$ cat src/rtl/mmio_pkg.sv
// rtl/mmio_pkg.sv - shared constants and types for the mmio_timer block
// Purpose: bus command encodings, timer state enum, register offsets, CTRL bit positions.
// Ports: none (package).
package mmio_pkg;

  localparam logic [1:0] MNONE  = 2'b00;
  localparam logic [1:0] MREAD  = 2'b01;
  localparam logic [1:0] MWRITE = 2'b10;

  typedef enum logic [1:0] {
    ST_IDLE = 2'd0,
    ST_RUN  = 2'd1,
    ST_DONE = 2'd2
  } timer_state_e;

  localparam logic [1:0] OFF_LOAD  = 2'd0;
  localparam logic [1:0] OFF_COUNT = 2'd1;
  localparam logic [1:0] OFF_CTRL  = 2'd2;

  localparam int CTRL_START = 0;
  localparam int CTRL_STOP  = 1;
  localparam int CTRL_CLEAR = 2;

endpackage

$ cat src/rtl/mmio_timer_tick_gen.sv
// rtl/mmio_timer_tick_gen.sv - prescaler producing one tick every PRESCALE enabled cycles
// Purpose: counts 0..PRESCALE-1 while enabled; tick is high in the wrap cycle.
// Ports: clk, reset (async active-low), enable (count), clear (sync restart at 0), tick (comb).
module tick_gen #(
  parameter int unsigned PRESCALE = 50000
) (
  input  logic clk,
  input  logic reset,
  input  logic enable,
  input  logic clear,
  output logic tick
);

  localparam logic [15:0] LAST = 16'(PRESCALE - 1);

  logic [15:0] cnt_q;

  always_ff @(posedge clk or negedge reset) begin
    if (!reset) begin
      cnt_q <= 16'd0;
    end else if (clear) begin
      cnt_q <= 16'd0;
    end else if (enable) begin
      cnt_q <= (cnt_q == LAST) ? 16'd0 : cnt_q + 16'd1;
    end
  end

  // A restart in the same cycle suppresses the tick so the new count begins cleanly.
  assign tick = enable && !clear && (cnt_q == LAST);

endmodule

$ cat src/rtl/mmio_timer.sv
// rtl/mmio_timer.sv - memory-mapped countdown timer with sticky expired flag
// Purpose: LOAD/COUNT/CTRL-STATUS registers at BASE_ADDR..BASE_ADDR+2, IDLE/RUN/DONE FSM.
// Build option: define MMIO_TIMER_AUTORELOAD_EN to reload COUNT from LOAD on expiry and keep running.
// Ports: clk, reset (async active-low), mem_cmd/mem_addr/write_data (bus in),
//        read_data (comb register value), rd_hit (comb read decode), expired (registered sticky flag).
module mmio_timer
  import mmio_pkg::*;
#(
  parameter logic [8:0]  BASE_ADDR = 9'h180,
  parameter int unsigned PRESCALE  = 16'd50000
) (
  input  logic        clk,
  input  logic        reset,
  input  logic [1:0]  mem_cmd,
  input  logic [8:0]  mem_addr,
  input  logic [15:0] write_data,
  output logic [15:0] read_data,
  output logic        rd_hit,
  output logic        expired
);

`ifdef MMIO_TIMER_AUTORELOAD_EN
  localparam logic AUTORELOAD = 1'b1;
`else
  localparam logic AUTORELOAD = 1'b0;
`endif

  timer_state_e state_q, state_d;
  logic [15:0]  load_q, count_q, count_d;
  logic         expired_q, expired_d;
  logic         tick, running;

  // Offset relative to the base; modulo-512 arithmetic keeps the decode correct near 9'h1FF.
  logic [8:0] off_full;
  logic [1:0] off;
  logic       in_range, wr_hit;
  logic       start_cmd, stop_cmd, clear_cmd;

  assign off_full = mem_addr - BASE_ADDR;
  assign in_range = (off_full < 9'd3);
  assign off      = off_full[1:0];
  assign rd_hit   = in_range && (mem_cmd == MREAD);
  assign wr_hit   = in_range && (mem_cmd == MWRITE);

  assign start_cmd = wr_hit && (off == OFF_CTRL) && write_data[CTRL_START];
  assign stop_cmd  = wr_hit && (off == OFF_CTRL) && write_data[CTRL_STOP];
  assign clear_cmd = wr_hit && (off == OFF_CTRL) && write_data[CTRL_CLEAR];

  assign running = (state_q == ST_RUN);
  assign expired = expired_q;

  tick_gen #(.PRESCALE(PRESCALE)) u_tick_gen (
    .clk    (clk),
    .reset  (reset),
    .enable (running),
    .clear  (start_cmd || stop_cmd),
    .tick   (tick)
  );

  always_ff @(posedge clk or negedge reset) begin
    if (!reset) begin
      state_q   <= ST_IDLE;
      load_q    <= 16'd0;
      count_q   <= 16'd0;
      expired_q <= 1'b0;
    end else begin
      state_q   <= state_d;
      count_q   <= count_d;
      expired_q <= expired_d;
      if (wr_hit && (off == OFF_LOAD)) begin
        load_q <= write_data;
      end
    end
  end

  // Priority stop > start > tick; the clear is applied first so an expiry at the same edge wins.
  always_comb begin
    state_d   = state_q;
    count_d   = count_q;
    expired_d = expired_q;
    if (clear_cmd) begin
      expired_d = 1'b0;
    end
    if (stop_cmd) begin
      state_d = ST_IDLE;
    end else if (start_cmd) begin
      count_d = load_q;
      if (load_q == 16'd0) begin
        state_d   = ST_DONE;
        expired_d = 1'b1;
      end else begin
        state_d = ST_RUN;
      end
    end else if (running && tick) begin
      if (count_q <= 16'd1) begin
        expired_d = 1'b1;
        if (AUTORELOAD && (load_q != 16'd0)) begin
          count_d = load_q;
        end else begin
          count_d = 16'd0;
          state_d = ST_DONE;
        end
      end else begin
        count_d = count_q - 16'd1;
      end
    end
  end

  always_comb begin
    read_data = 16'h0000;
    if (rd_hit) begin
      case (off)
        OFF_LOAD:  read_data = load_q;
        OFF_COUNT: read_data = count_q;
        OFF_CTRL:  read_data = {13'b0, AUTORELOAD, expired_q, running};
        default:   read_data = 16'h0000;
      endcase
    end
  end

endmodule
$ cat config.mk
export PLATFORM = asap7
export DESIGN_NAME = mmio_timer
export DESIGN_NICKNAME = d
export VERILOG_FILES = /design/src/rtl/mmio_pkg.sv /design/src/rtl/mmio_timer_tick_gen.sv /design/src/rtl/mmio_timer.sv
export SDC_FILE = /design/constraint.sdc
export NUM_CORES = 1
export LEC_CHECK = 0
export ABC_AREA = 0
export BUFFER_PORTS_ARGS = -buffer_cell BUFx2_ASAP7_75t_R
export CAP_MARGIN = 40
export CORE_UTILIZATION = 53
export CORNER = TC
export CTS_BUF_LIST = BUFx16f_ASAP7_75t_R
export DETAILED_ROUTE_END_ITERATION = 8
export PLACE_DENSITY_LB_ADDON = 0.1
export SKIP_CTS_REPAIR_TIMING = 1
export SLEW_MARGIN = 0
export SYNTH_ARGS = -nofsm -noshare
export SYNTH_HDL_FRONTEND = slang
export SYNTH_SLANG_ARGS = --single-unit
$ cat constraint.sdc
# times in ps, capacitances in fF
create_clock -name clk -period 350 [get_ports clk]
set_input_delay 70 -clock clk [delete_from_list [all_inputs] [get_ports clk]]
set_output_delay 70 -clock clk [all_outputs]
set_load 2 [all_outputs]
==> results of run 1 <==
## state kept, by name (all words and copies together) (netlist names)
register and count:
count_q 16, expired 1, load_q 16, state_q 2, u_tick_gen.cnt_q 16
## per-stage QoR
stage,area [um^2],utilization,setup TNS (ps)
finish,61.67,0.6752,-0.4090
global route,61.67,0.6752,-48.26
CTS,60.46,0.6619,-168.5
detailed placement,58.31,0.6383,-165.7
global placement,58.31,0.6383,-132.9
floorplan,52.31,-,-253.5
## final timing paths
path	from	to	slack, ps	cells past startpoint
setup / recovery	mem_addr[2]	read_data[2]	-0.4	8
hold / removal	write_data[8]	load_q[8]	49	2
setup reg to reg	u_tick_gen.cnt_q[0]	u_tick_gen.cnt_q[15]	16	6
hold reg to reg	u_tick_gen.cnt_q[9]	u_tick_gen.cnt_q[9]	66	1
max in group asynchronous	reset	count_q[12]	234	1
min in group asynchronous	reset	u_tick_gen.cnt_q[11]	72	1
## worst max-delay path, delay by kind of cell
kind	cells	cell delay, ps
AND/OR/NAND/NOR	5	145
buffers and inverters	2	35
AO/OA/AOI/OAI	1	29
## synthesized netlist by cell type
| cell | number |
|---|---|
| AND5x1 | 5 |
| NAND2x1 | 51 |
| INVx1 | 39 |
| AND3x1 | 18 |
| NAND3x1 | 2 |
| XNOR2x2 | 6 |
| BUFx6f | 2 |
| NOR2x1 | 14 |
| DFFASRHQNx1 | 51 |
| OA33x2 | 2 |
| OA21x2 | 23 |
| OAI22x1 | 1 |
| AND4x1 | 14 |
| AOI21x1 | 8 |
| OR4x1 | 8 |
| OR3x1 | 24 |
| AO22x2 | 1 |
| NOR3x1 | 3 |
| AND2x4 | 1 |
| BUFx3 | 2 |
| OA31x2 | 1 |
| AO21x2 | 1 |
| AO21x1 | 17 |
| BUFx12f | 1 |
| AO221x1 | 1 |
| AND2x2 | 15 |
| AOI211x1 | 1 |
| OAI21x1 | 8 |
| OA211x2 | 18 |
| OR2x2 | 2 |
| BUFx2 | 17 |
| TIEHIx1 | 1 |
| OR5x1 | 8 |
| AO22x1 | 7 |
| AOI22x1 | 1 |
| XOR2x2 | 2 |
## per-layer routing
layer / part of all wire / vias up / wire [um] / global-route usage
M2: 0.39 / 2206 / 447 / 0.2627
M1: - / 1495 / - / -
M7: 0 / - / 0 / 0
M3: 0.47 / 319 / 538 / 0.1829
M4: 0.12 / 43 / 135 / 0.02646
M6: 0 / 0 / 0 / 0
M5: 0.029 / 0 / 34 / 0.02252
## cells by family after synthesis
family / Yosys count / synth area share
buf+inv: 61 / 0.07351
other cells: 1 / 0.0008751
xor+xnor: 8 / 0.02567
compound gates: 90 / 0.2019
simple gates: 165 / 0.3113
flops: 51 / 0.3868
## power breakdown
part	internal [W]	switching, W	total (W)	leakage (nW)
Sequential	0.000132	0.00000126	0.000133	9.44
Clock	0.000105	0.0000761	0.000182	2.99
Combinational	0.00000968	0.0000171	0.0000268	46.6
Total	0.000247	0.0000945	0.000341	59.1
## final cells by class
cell class,instances,area share
clock buffer,5,0.02600
tap,70,0.03310
tie,51,0.03617
clock inverter,3,0.008983
timing repair buffer,75,0.1128
multi-input combinational,264,0.4418
sequential,51,0.3135
inverter,39,0.02766
==> impl_metrics.csv, run 1 <==
group,metric,value,unit
synth,yosysSeqAreaShare,0.3868,
place,detailed_place_hpwl,853.6,um
synth,synth_top_cell_by_area,"DFFASRHQNx1",
finish,antenna_cells,0,
finish,syn2layout_area_growth,23.40,%
finish,num-fill-cells,536,
finish,multi_input_area,27.25,um^2
detailed_routing,drt-pass1-iter-count,4,
detailed_routing,wl_per_cell,2.070,um
sta,finalHoldViolations,0,
finish,stdcell_count,558,
detailed_routing,vias,4063,
power,leakagePower,59.07,nW
die,die-area,137.1,um^2
sta,fin_crit,350.4,ps
status,status,"finished with violations",
global_routing,grt_max_degree,52,
place,place_inst,549,
place,gp_congestion,0.5959,
synth,synthTopCellsByArea,"DFFASRHQNx1 (39%), NAND2x1 (8.9%), OA21x2 (4.7%)",
clock_tree,clock_latency,43,ps
finish,nNetsFinal,516,
sta,relSlewSlack,0.2999,
worst_hold_path,hold_path.class,"in -> reg",
power,powerDensity,5533,nW/um^2
die,start_util,0.5472,
synth,yosysTopAreaCellShare,0.3868,
sta,rsz0062_at_grt,"true",
die,die_y,11.71,um
sta,fin_skew,3.795,ps
sta,setup_ws,-0.3559,ps
die,coreArea,91.34,um^2
clock_tree,clkSinkCount,51,
sta,setup_violations,2,
synth,avgSynthCellArea,0.1329,um^2
clock_tree,tritoncts,"done",
synth,synth_cells,376,
sta,max_freq,2854,MHz
place,port_buffers,46,
die,die_w,11.71,um
run,max_cap_violations,0,
detailed_routing,routed_wl,1155,um
clock_tree,cts_root_buf,"BUFx16f",
power,power,0.0003412,W
finish,drive_gt1_frac,0.3217,
detailed_routing,drtAntennaViolNets,0,
worst_setup_path,cp.required,280,ps
finish,layout_common_cells,"NAND2x1 (51), DFFASRHQNx1 (51), TIEHIx1 (51)",
worst_setup_path,end_kind,"primary output",
sta,timing.hold.ws,49.37,ps
worst_setup_path,critical_path_class,"in -> out",
place,dp_slack,-13.07,ps
die,num_io_pins,47,
clock_tree,cts.clk_slew.worst_paths,16,ps
global_routing,grt_util_all_layers,0.1005,
worst_setup_path,arrival,280,ps
synth,ys_types,36,
status,violations,"setup timing",
detailed_routing,viasPerCell,7.281,
clock_tree,cts_made_buffers,5,
clock_tree,cts_buffer_depth,2,
worst_setup_path,critical_path.cell_chain,"BUFx3 > OR3x1 > OR5x1 > NOR2x1 > AND3x4 > AND2x4 > OA211x2 > BUFx3",
clock_tree,htree_levels,2,
worst_setup_path,crit_top_cell,"BUFx3",
global_routing,grt_pass1_wl,1771,um
worst_setup_path,critical_path.startpoint_type,"input pin",
worst_setup_path,crit_path_top_delay_cell,"OR5x1",
power,peakVddDrop,2.829,mV
worst_setup_path,critPathMaxFanout,7,
sta,tightest_slew,224.0,ps
detailed_routing,drc,0,
detailed_routing,drt_iter0_drc,145,
global_routing,overflow,0,
sta,slew_viol_final,0,
synth,yosysWarnings,1,
die,rows,35,
finish,final-seq-area,19.33,um^2
synth,synth_seq_cells,51,
worst_setup_path,critPathMaxStageDelay,45,ps
sta,fin_crit_sh,1.001,
synth,syn-cell-area,49.98,um^2
global_routing,grt_pass1_vias,3613,
No activity file was read; power rests on OpenSTA's default activity.
==> run 2, diff against run 1 <==
Settings changed: CTS_BUF_LIST BUFx16f_ASAP7_75t_R to not set.
==> run 2 against run 1 <==
The flow still finishes with violations (setup timing); register-to-register slack worse by 8 ps; hold slack worse by 30 ps; total power is 29% lower; highest routed layer unchanged.
==> impl_metrics.csv, run 2 (same netlist as run 1, synthesis figures left out) <==
group,metric,value,unit
sta,tightest_slew,224.7,ps
sta,fin_crit,350.5,ps
finish,layout_common_cells,"NAND2x1 (51), DFFASRHQNx1 (51), TIEHIx1 (51)",
sta,finalHoldViolations,0,
sta,relSlewSlack,0.2978,
power,powerDensity,4018,nW/um^2
worst_setup_path,crit_path_top_delay_cell,"OR5x1",
clock_tree,cts_made_buffers,5,
worst_hold_path,holdPathStages,2,
die,die_y,11.71,um
worst_setup_path,end_kind,"primary output",
power,leakagePower,56.85,nW
worst_setup_path,critPathMaxStageDelay,45,ps
clock_tree,clkSinkCount,51,
finish,syn2layout_area_growth,20.92,%
worst_hold_path,whs_endpoint,"load_q[3]",
run,max_cap_violations,0,
sta,setup_ws,-0.4748,ps
clock_tree,htree_levels,2,
detailed_routing,viasPerCell,7.211,
sta,slew_viol_final,0,
global_routing,overflow,0,
place,gp_congestion,0.5959,
finish,reg_top3,"count_q x16, load_q x16, u_tick_gen.cnt_q x16",
worst_setup_path,critical_path_class,"in -> out",
clock_tree,cts_buffer_depth,2,
worst_hold_path,hp-start,"write_data[3]",
sta,fin_crit_sh,1.001,
sta,setup_violations,4,
finish,drive_gt1_frac,0.3217,
place,port_buffers,46,
worst_setup_path,r2r-end,"u_tick_gen.cnt_q[15]",
status,violations,"setup timing",
global_routing,grt_pass1_vias,3580,
die,num_io_pins,47,
global_routing,grt_util_all_layers,0.09846,
worst_setup_path,reg2reg_setup_slack,8,ps
sta,rsz0062_at_grt,"true",
clock_tree,cts.clk_slew.worst_paths,55,ps
worst_setup_path,arrival,280,ps
finish,fin_util,0.6616,
detailed_routing,wl_per_cell,2.034,um
finish,multi_input_area,27.25,um^2
global_routing,grt_pass1_wl,1745,um
detailed_routing,drc,0,
worst_setup_path,reg2reg_depth,6,
die,rows,35,
worst_hold_path,hold_path.class,"in -> reg",
worst_setup_path,critical_path.cell_chain,"BUFx3 > OR3x1 > OR5x1 > NOR2x1 > AND3x4 > AND2x4 > OA211x2 > BUFx6f",
sta,fin_skew,7.179,ps
die,die_w,11.71,um
finish,final-seq-area,19.33,um^2
detailed_routing,drt-pass1-iter-count,4,
worst_setup_path,critPathMaxFanout,7,
sta,timing.hold.ws,18.93,ps
die,start_util,0.5472,
status,status,"finished with violations",
worst_setup_path,critical_path.startpoint_type,"input pin",
detailed_routing,routed_wl,1135,um
clock_tree,tritoncts,"done",
detailed_routing,vias,4024,
clock_tree,clock_latency,62,ps
die,die-area,137.1,um^2
finish,antenna_cells,0,
detailed_routing,drtAntennaViolNets,0,
die,coreArea,91.34,um^2
sta,max_freq,2853,MHz
worst_setup_path,r2r_start,"u_tick_gen.cnt_q[0]",
worst_setup_path,cp.required,280,ps
finish,num-fill-cells,557,
power,peakVddDrop,2.321,mV
finish,nNetsFinal,516,
clock_tree,cts_root_buf,"BUFx2",
place,detailed_place_hpwl,853.6,um
global_routing,grt_max_degree,52,
detailed_routing,drt_iter0_drc,147,
-- run 2: worst max-delay path by stage --
stage / startpoint / to / cells after the start
final: mem_addr[2] / read_data[3] / 8
after detailed placement: mem_addr[2] / read_data[3] / 8
after global routing: mem_addr[4] / read_data[15] / 8
after global placement: mem_addr[2] / read_data[3] / 8
after floorplan: mem_addr[2] / read_data[10] / 9
after CTS: mem_addr[2] / read_data[3] / 8
-- run 2: power breakdown --
group	switching [W]	internal, W
clock network	0.0000641	0.0000213
logic	0.0000170	0.00000968
registers	0.00000126	0.000129
total	0.0000824	0.000160
-- run 2: area by class of cell --
cell class	instances	share of cell area
multi-input cells	264	0.4509
flip-flops and latches	51	0.3199
repair buffers	75	0.1151
tie cells	51	0.03691
well taps	70	0.03378
inverters	39	0.02823
clock inverters	3	0.009168
clock buffers	5	0.006031
-- run 2: stage by stage --
stage          power (W)  area [um^2]  TNS, ps  setup slack, ps  std cells
6_report       0.0002429        60.43   -1.124          -0.4748        558
5_1_grt        0.0002511        60.43   -42.24           -4.601        558
4_1_cts        0.0002430        59.22   -168.5           -13.19        557
3_5_place_dp   0.0001612        58.31   -165.7           -13.07        549
3_3_place_gp   0.0001610        58.31   -132.9           -10.44        549
2_1_floorplan  0.0001496        52.31   -253.5           -23.23        426
-- run 2: metal layers --
| metal | routed length, um | global-route usage |
|---|---|---|
| M2 | 434 | 0.2607 |
| M3 | 532 | 0.1793 |
| M4 | 139 | 0.02528 |
| M5 | 29 | 0.01887 |
| M6 | 0 | 0 |
| M7 | 0 | 0 |
-- run 2: critical path: cells and delay by family --
family	cells	cell delay (ps)
AO/OA/AOI/OAI	1	31
buffers and inverters	2	33
AND/OR/NAND/NOR	5	144
==> run 3, diff against run 2 <==
Settings changed: ABC_AREA 0 to 1, CORE_UTILIZATION 53 to 55.
==> run 3 against run 2 <==
The flow now finishes without violations; die area is 16% higher; critical path type is now reg -> out; design area is 15% higher; register-to-register slack better by 22 ps; clock power is 5.0% higher; clock skew is 0.46 ps higher; sequential share of layout area is 4.2 points lower; sequential power is 12% lower; area after synthesis is 24% higher; maximum frequency is 5.3% higher; clock-buffer cell count is 1 higher.
==> impl_metrics.csv, run 3 <==
group,metric,value,unit
status,status,"finished clean",
clock_tree,cts_root_buf,"BUFx2",
finish,layout_common_cells,"NOR2x1 (70), INVx1 (61), BUFx2 (51), DFFASRHQNx1 (51), TIEHIx1 (51)",
global_routing,overflow,0,
die,die-area,158.6,um^2
worst_hold_path,hold_path.class,"in -> reg",
clock_tree,clkSinkCount,51,
sta,fin_crit,332.8,ps
clock_tree,htree_levels,2,
detailed_routing,drt_iter0_drc,83,
die,num_io_pins,47,
synth,synth_comb_area_leader,"simple AND/OR/NAND/NOR gates",
die,coreArea,108.0,um^2
finish,layout_commonest_cell,"NOR2x1",
synth,synth_cells,477,
synth,yosysWarnings,1,
worst_setup_path,critical_path.cell_chain,"INVx1 > AO22x1 > AO21x1 > AND2x2 > BUFx2",
synth,yosysSeqAreaShare,0.3132,
global_routing,grt_util_all_layers,0.09038,
synth,synth_simple_gate_area_share,0.3656,
run,max_cap_violations,0,
sta,fin_skew,7.642,ps
worst_hold_path,holdPathStages,2,
worst_setup_path,cp_top_family,"flip-flops",
worst_setup_path,arrival,263,ps
clock_tree,tritoncts,"done",
die,rows,38,
global_routing,grt_pass1_wl,1915,um
synth,yosysTopAreaCellShare,0.3132,
synth,yosys.area_share.xor_xnor,0.04157,
sta,tightest_slew,235.8,ps
finish,drive_gt1_frac,0.2583,
die,die_y,12.59,um
place,dp_slack,23.62,ps
worst_hold_path,whs_endpoint,"load_q[13]",
worst_hold_path,hp-start,"write_data[13]",
synth,yosysMostFrequentCell,"NOR2x1",
sta,rsz0062_at_grt,"false",
detailed_routing,routed_wl,1145,um
detailed_routing,drt-pass1-iter-count,3,
worst_setup_path,end_kind,"primary output",
clock_tree,clock_latency,61,ps
power,leakagePower,59.43,nW
worst_setup_path,critPathMaxStageDelay,89,ps
place,gp_congestion,0.5438,
synth,ys_types,31,
sta,setup_violations,0,
global_routing,grt_pass1_vias,4005,
worst_setup_path,reg2reg_setup_slack,30,ps
power,powerDensity,3377,nW/um^2
global_routing,grt_max_degree,52,
detailed_routing,wl_per_cell,1.764,um
finish,nNetsFinal,601,
die,start_util,0.5714,
worst_setup_path,cp_num_buf_inv,2,
worst_setup_path,reg2reg_depth,7,
worst_setup_path,cp.required,280,ps
synth,synthTopCellsByArea,"DFFASRHQNx1 (31%), NOR2x1 (9.9%), OAI21x1 (7.2%)",
clock_tree,cts.clk_slew.worst_paths,51,ps
synth,avgSynthCellArea,0.1294,um^2
place,detailed_place_hpwl,882.2,um
synth,synth_adder_area_share,0,
synth,synth_top_cell_by_area,"DFFASRHQNx1",
clock_tree,cts_made_buffers,5,
synth,synth_compound_area_frac,0.2017,
sta,slew_viol_final,0,
sta,tns,0,ps
sta,relSlewSlack,0.2632,
clock_tree,cts_buffer_depth,2,
sta,max_freq,3005,MHz
worst_setup_path,critPathMaxFanout,4,
detailed_routing,drc,0,
detailed_routing,vias,4180,
place,port_buffers,46,
synth,ys.flop_type,"DFFASRHQNx1",
worst_setup_path,critical_path.startpoint_type,"flip-flop",
die,die_w,12.59,um
sta,fin_crit_sh,0.9508,
detailed_routing,viasPerCell,6.441,
detailed_routing,drtAntennaViolNets,0,
finish,fin_util,0.6436,
finish,antenna_cells,0,
worst_setup_path,critical_path_class,"reg -> out",
synth,synthArstFlopShare,1.000,
power,peakVddDrop,1.929,mV
finish,stdcell_count,649,
worst_setup_path,r2r-end,"count_q[15]",
place,place_inst,641,
sta,setup_ws,17.23,ps
finish,reg_top3,"count_q x16, load_q x16, u_tick_gen.cnt_q x16",
worst_setup_path,r2r_start,"u_tick_gen.cnt_q[0]",
synth,synth_seq_cells,51,
finish,syn2layout_area_growth,12.64,%
synth,synth_top_cells_by_count,"NOR2x1 (70), INVx1 (61), DFFASRHQNx1 (51), NAND2x1 (49), OAI21x1 (38)",
worst_setup_path,crit_path_top_delay_cell,"DFFASRHQNx1",
synth,syn-cell-area,61.73,um^2
sta,finalHoldViolations,0,
-- run 3: cell types whose count changed in the layout (fill, tap and decap cells not counted), sizes merged, moves of 9 or more --
| cell | previous run | this run |
|---|---|---|
| NOR2 | 14 | 77 |
| INV | 41 | 71 |
| OAI21 | 8 | 38 |
| OR3 | 24 | 2 |
| BUF | 80 | 60 |
| AOI21 | 8 | 26 |
| OA211 | 18 | 0 |
| OA21 | 23 | 6 |
| NAND2 | 51 | 65 |
| NAND3 | 2 | 15 |
| XOR2 | 2 | 13 |
| AND2 | 17 | 26 |
| AND3 | 18 | 9 |
-- run 3: final cells by class --
| cell class | instances | area, um^2 |
|---|---|---|
| Fill cell | 613 | 38.51 |
| Multi-Input combinational cell | 340 | 37.59 |
| Tap cell | 76 | 2.216 |
| Sequential cell | 51 | 19.33 |
| Timing Repair Buffer | 54 | 4.287 |
| Tie cell | 51 | 2.231 |
| Clock inverter | 2 | 0.1750 |
| Inverter | 69 | 3.135 |
| Clock buffer | 6 | 0.5686 |
-- run 3: where the power goes --
group | internal [W] | switching, W
sequential | 0.000113 | 0.00000242
clock | 0.0000298 | 0.0000599
combinational | 0.0000102 | 0.0000196
total | 0.000153 | 0.0000819
-- run 3: layer usage --
metal | track usage | wire length [um]
M2 | 0.2258 | 476
M3 | 0.1766 | 559
M4 | 0.02120 | 90
M5 | 0.01858 | 18
M6 | 0 | 0
M7 | 0 | 0
-- run 3: cell families (layout without fill, tap and decap cells) --
family,after synthesis,in the layout
simple gates,213,213
compound gates,111,111
flops,51,51
buf+inv,85,131
other cells,1,51
xor+xnor,16,16
-- run 3: through the flow --
| step | power, W | cell area, um^2 | hold WS [ps] |
|---|---|---|---|
| 6_report | 0.0002348 | 69.53 | 18.98 |
| 5_1_grt | 0.0002438 | 69.53 | 13.51 |
| 4_1_cts | 0.0002365 | 69.53 | 17.40 |
| 3_5_place_dp | 0.0001497 | 68.79 | 64.94 |
| 3_3_place_gp | 0.0001495 | 68.79 | 64.62 |
| 2_1_floorplan | 0.0001367 | 63.92 | 48.84 |
-- run 3: worst max path at each step --
stage,startpoint,end,slack [ps],cells past startpoint
after floorplan,mem_addr[7],read_data[1],38,6
after global placement,mem_addr[0],read_data[11],26,8
after detailed placement,mem_addr[0],read_data[11],24,8
after CTS,count_q[0],read_data[0],16,5
after global routing,count_q[0],read_data[0],4,5
final,count_q[0],read_data[0],17,5
-- run 3: worst reg2reg max path, stage delays in order (launching register included) --
cell	delay, ps
DFFASRHQNx1	84
NOR2x2	32
NAND2x1	41
NOR3x1	34
OAI21x1	21
BUFx10	35
NAND2x1	41
OAI21x1	11
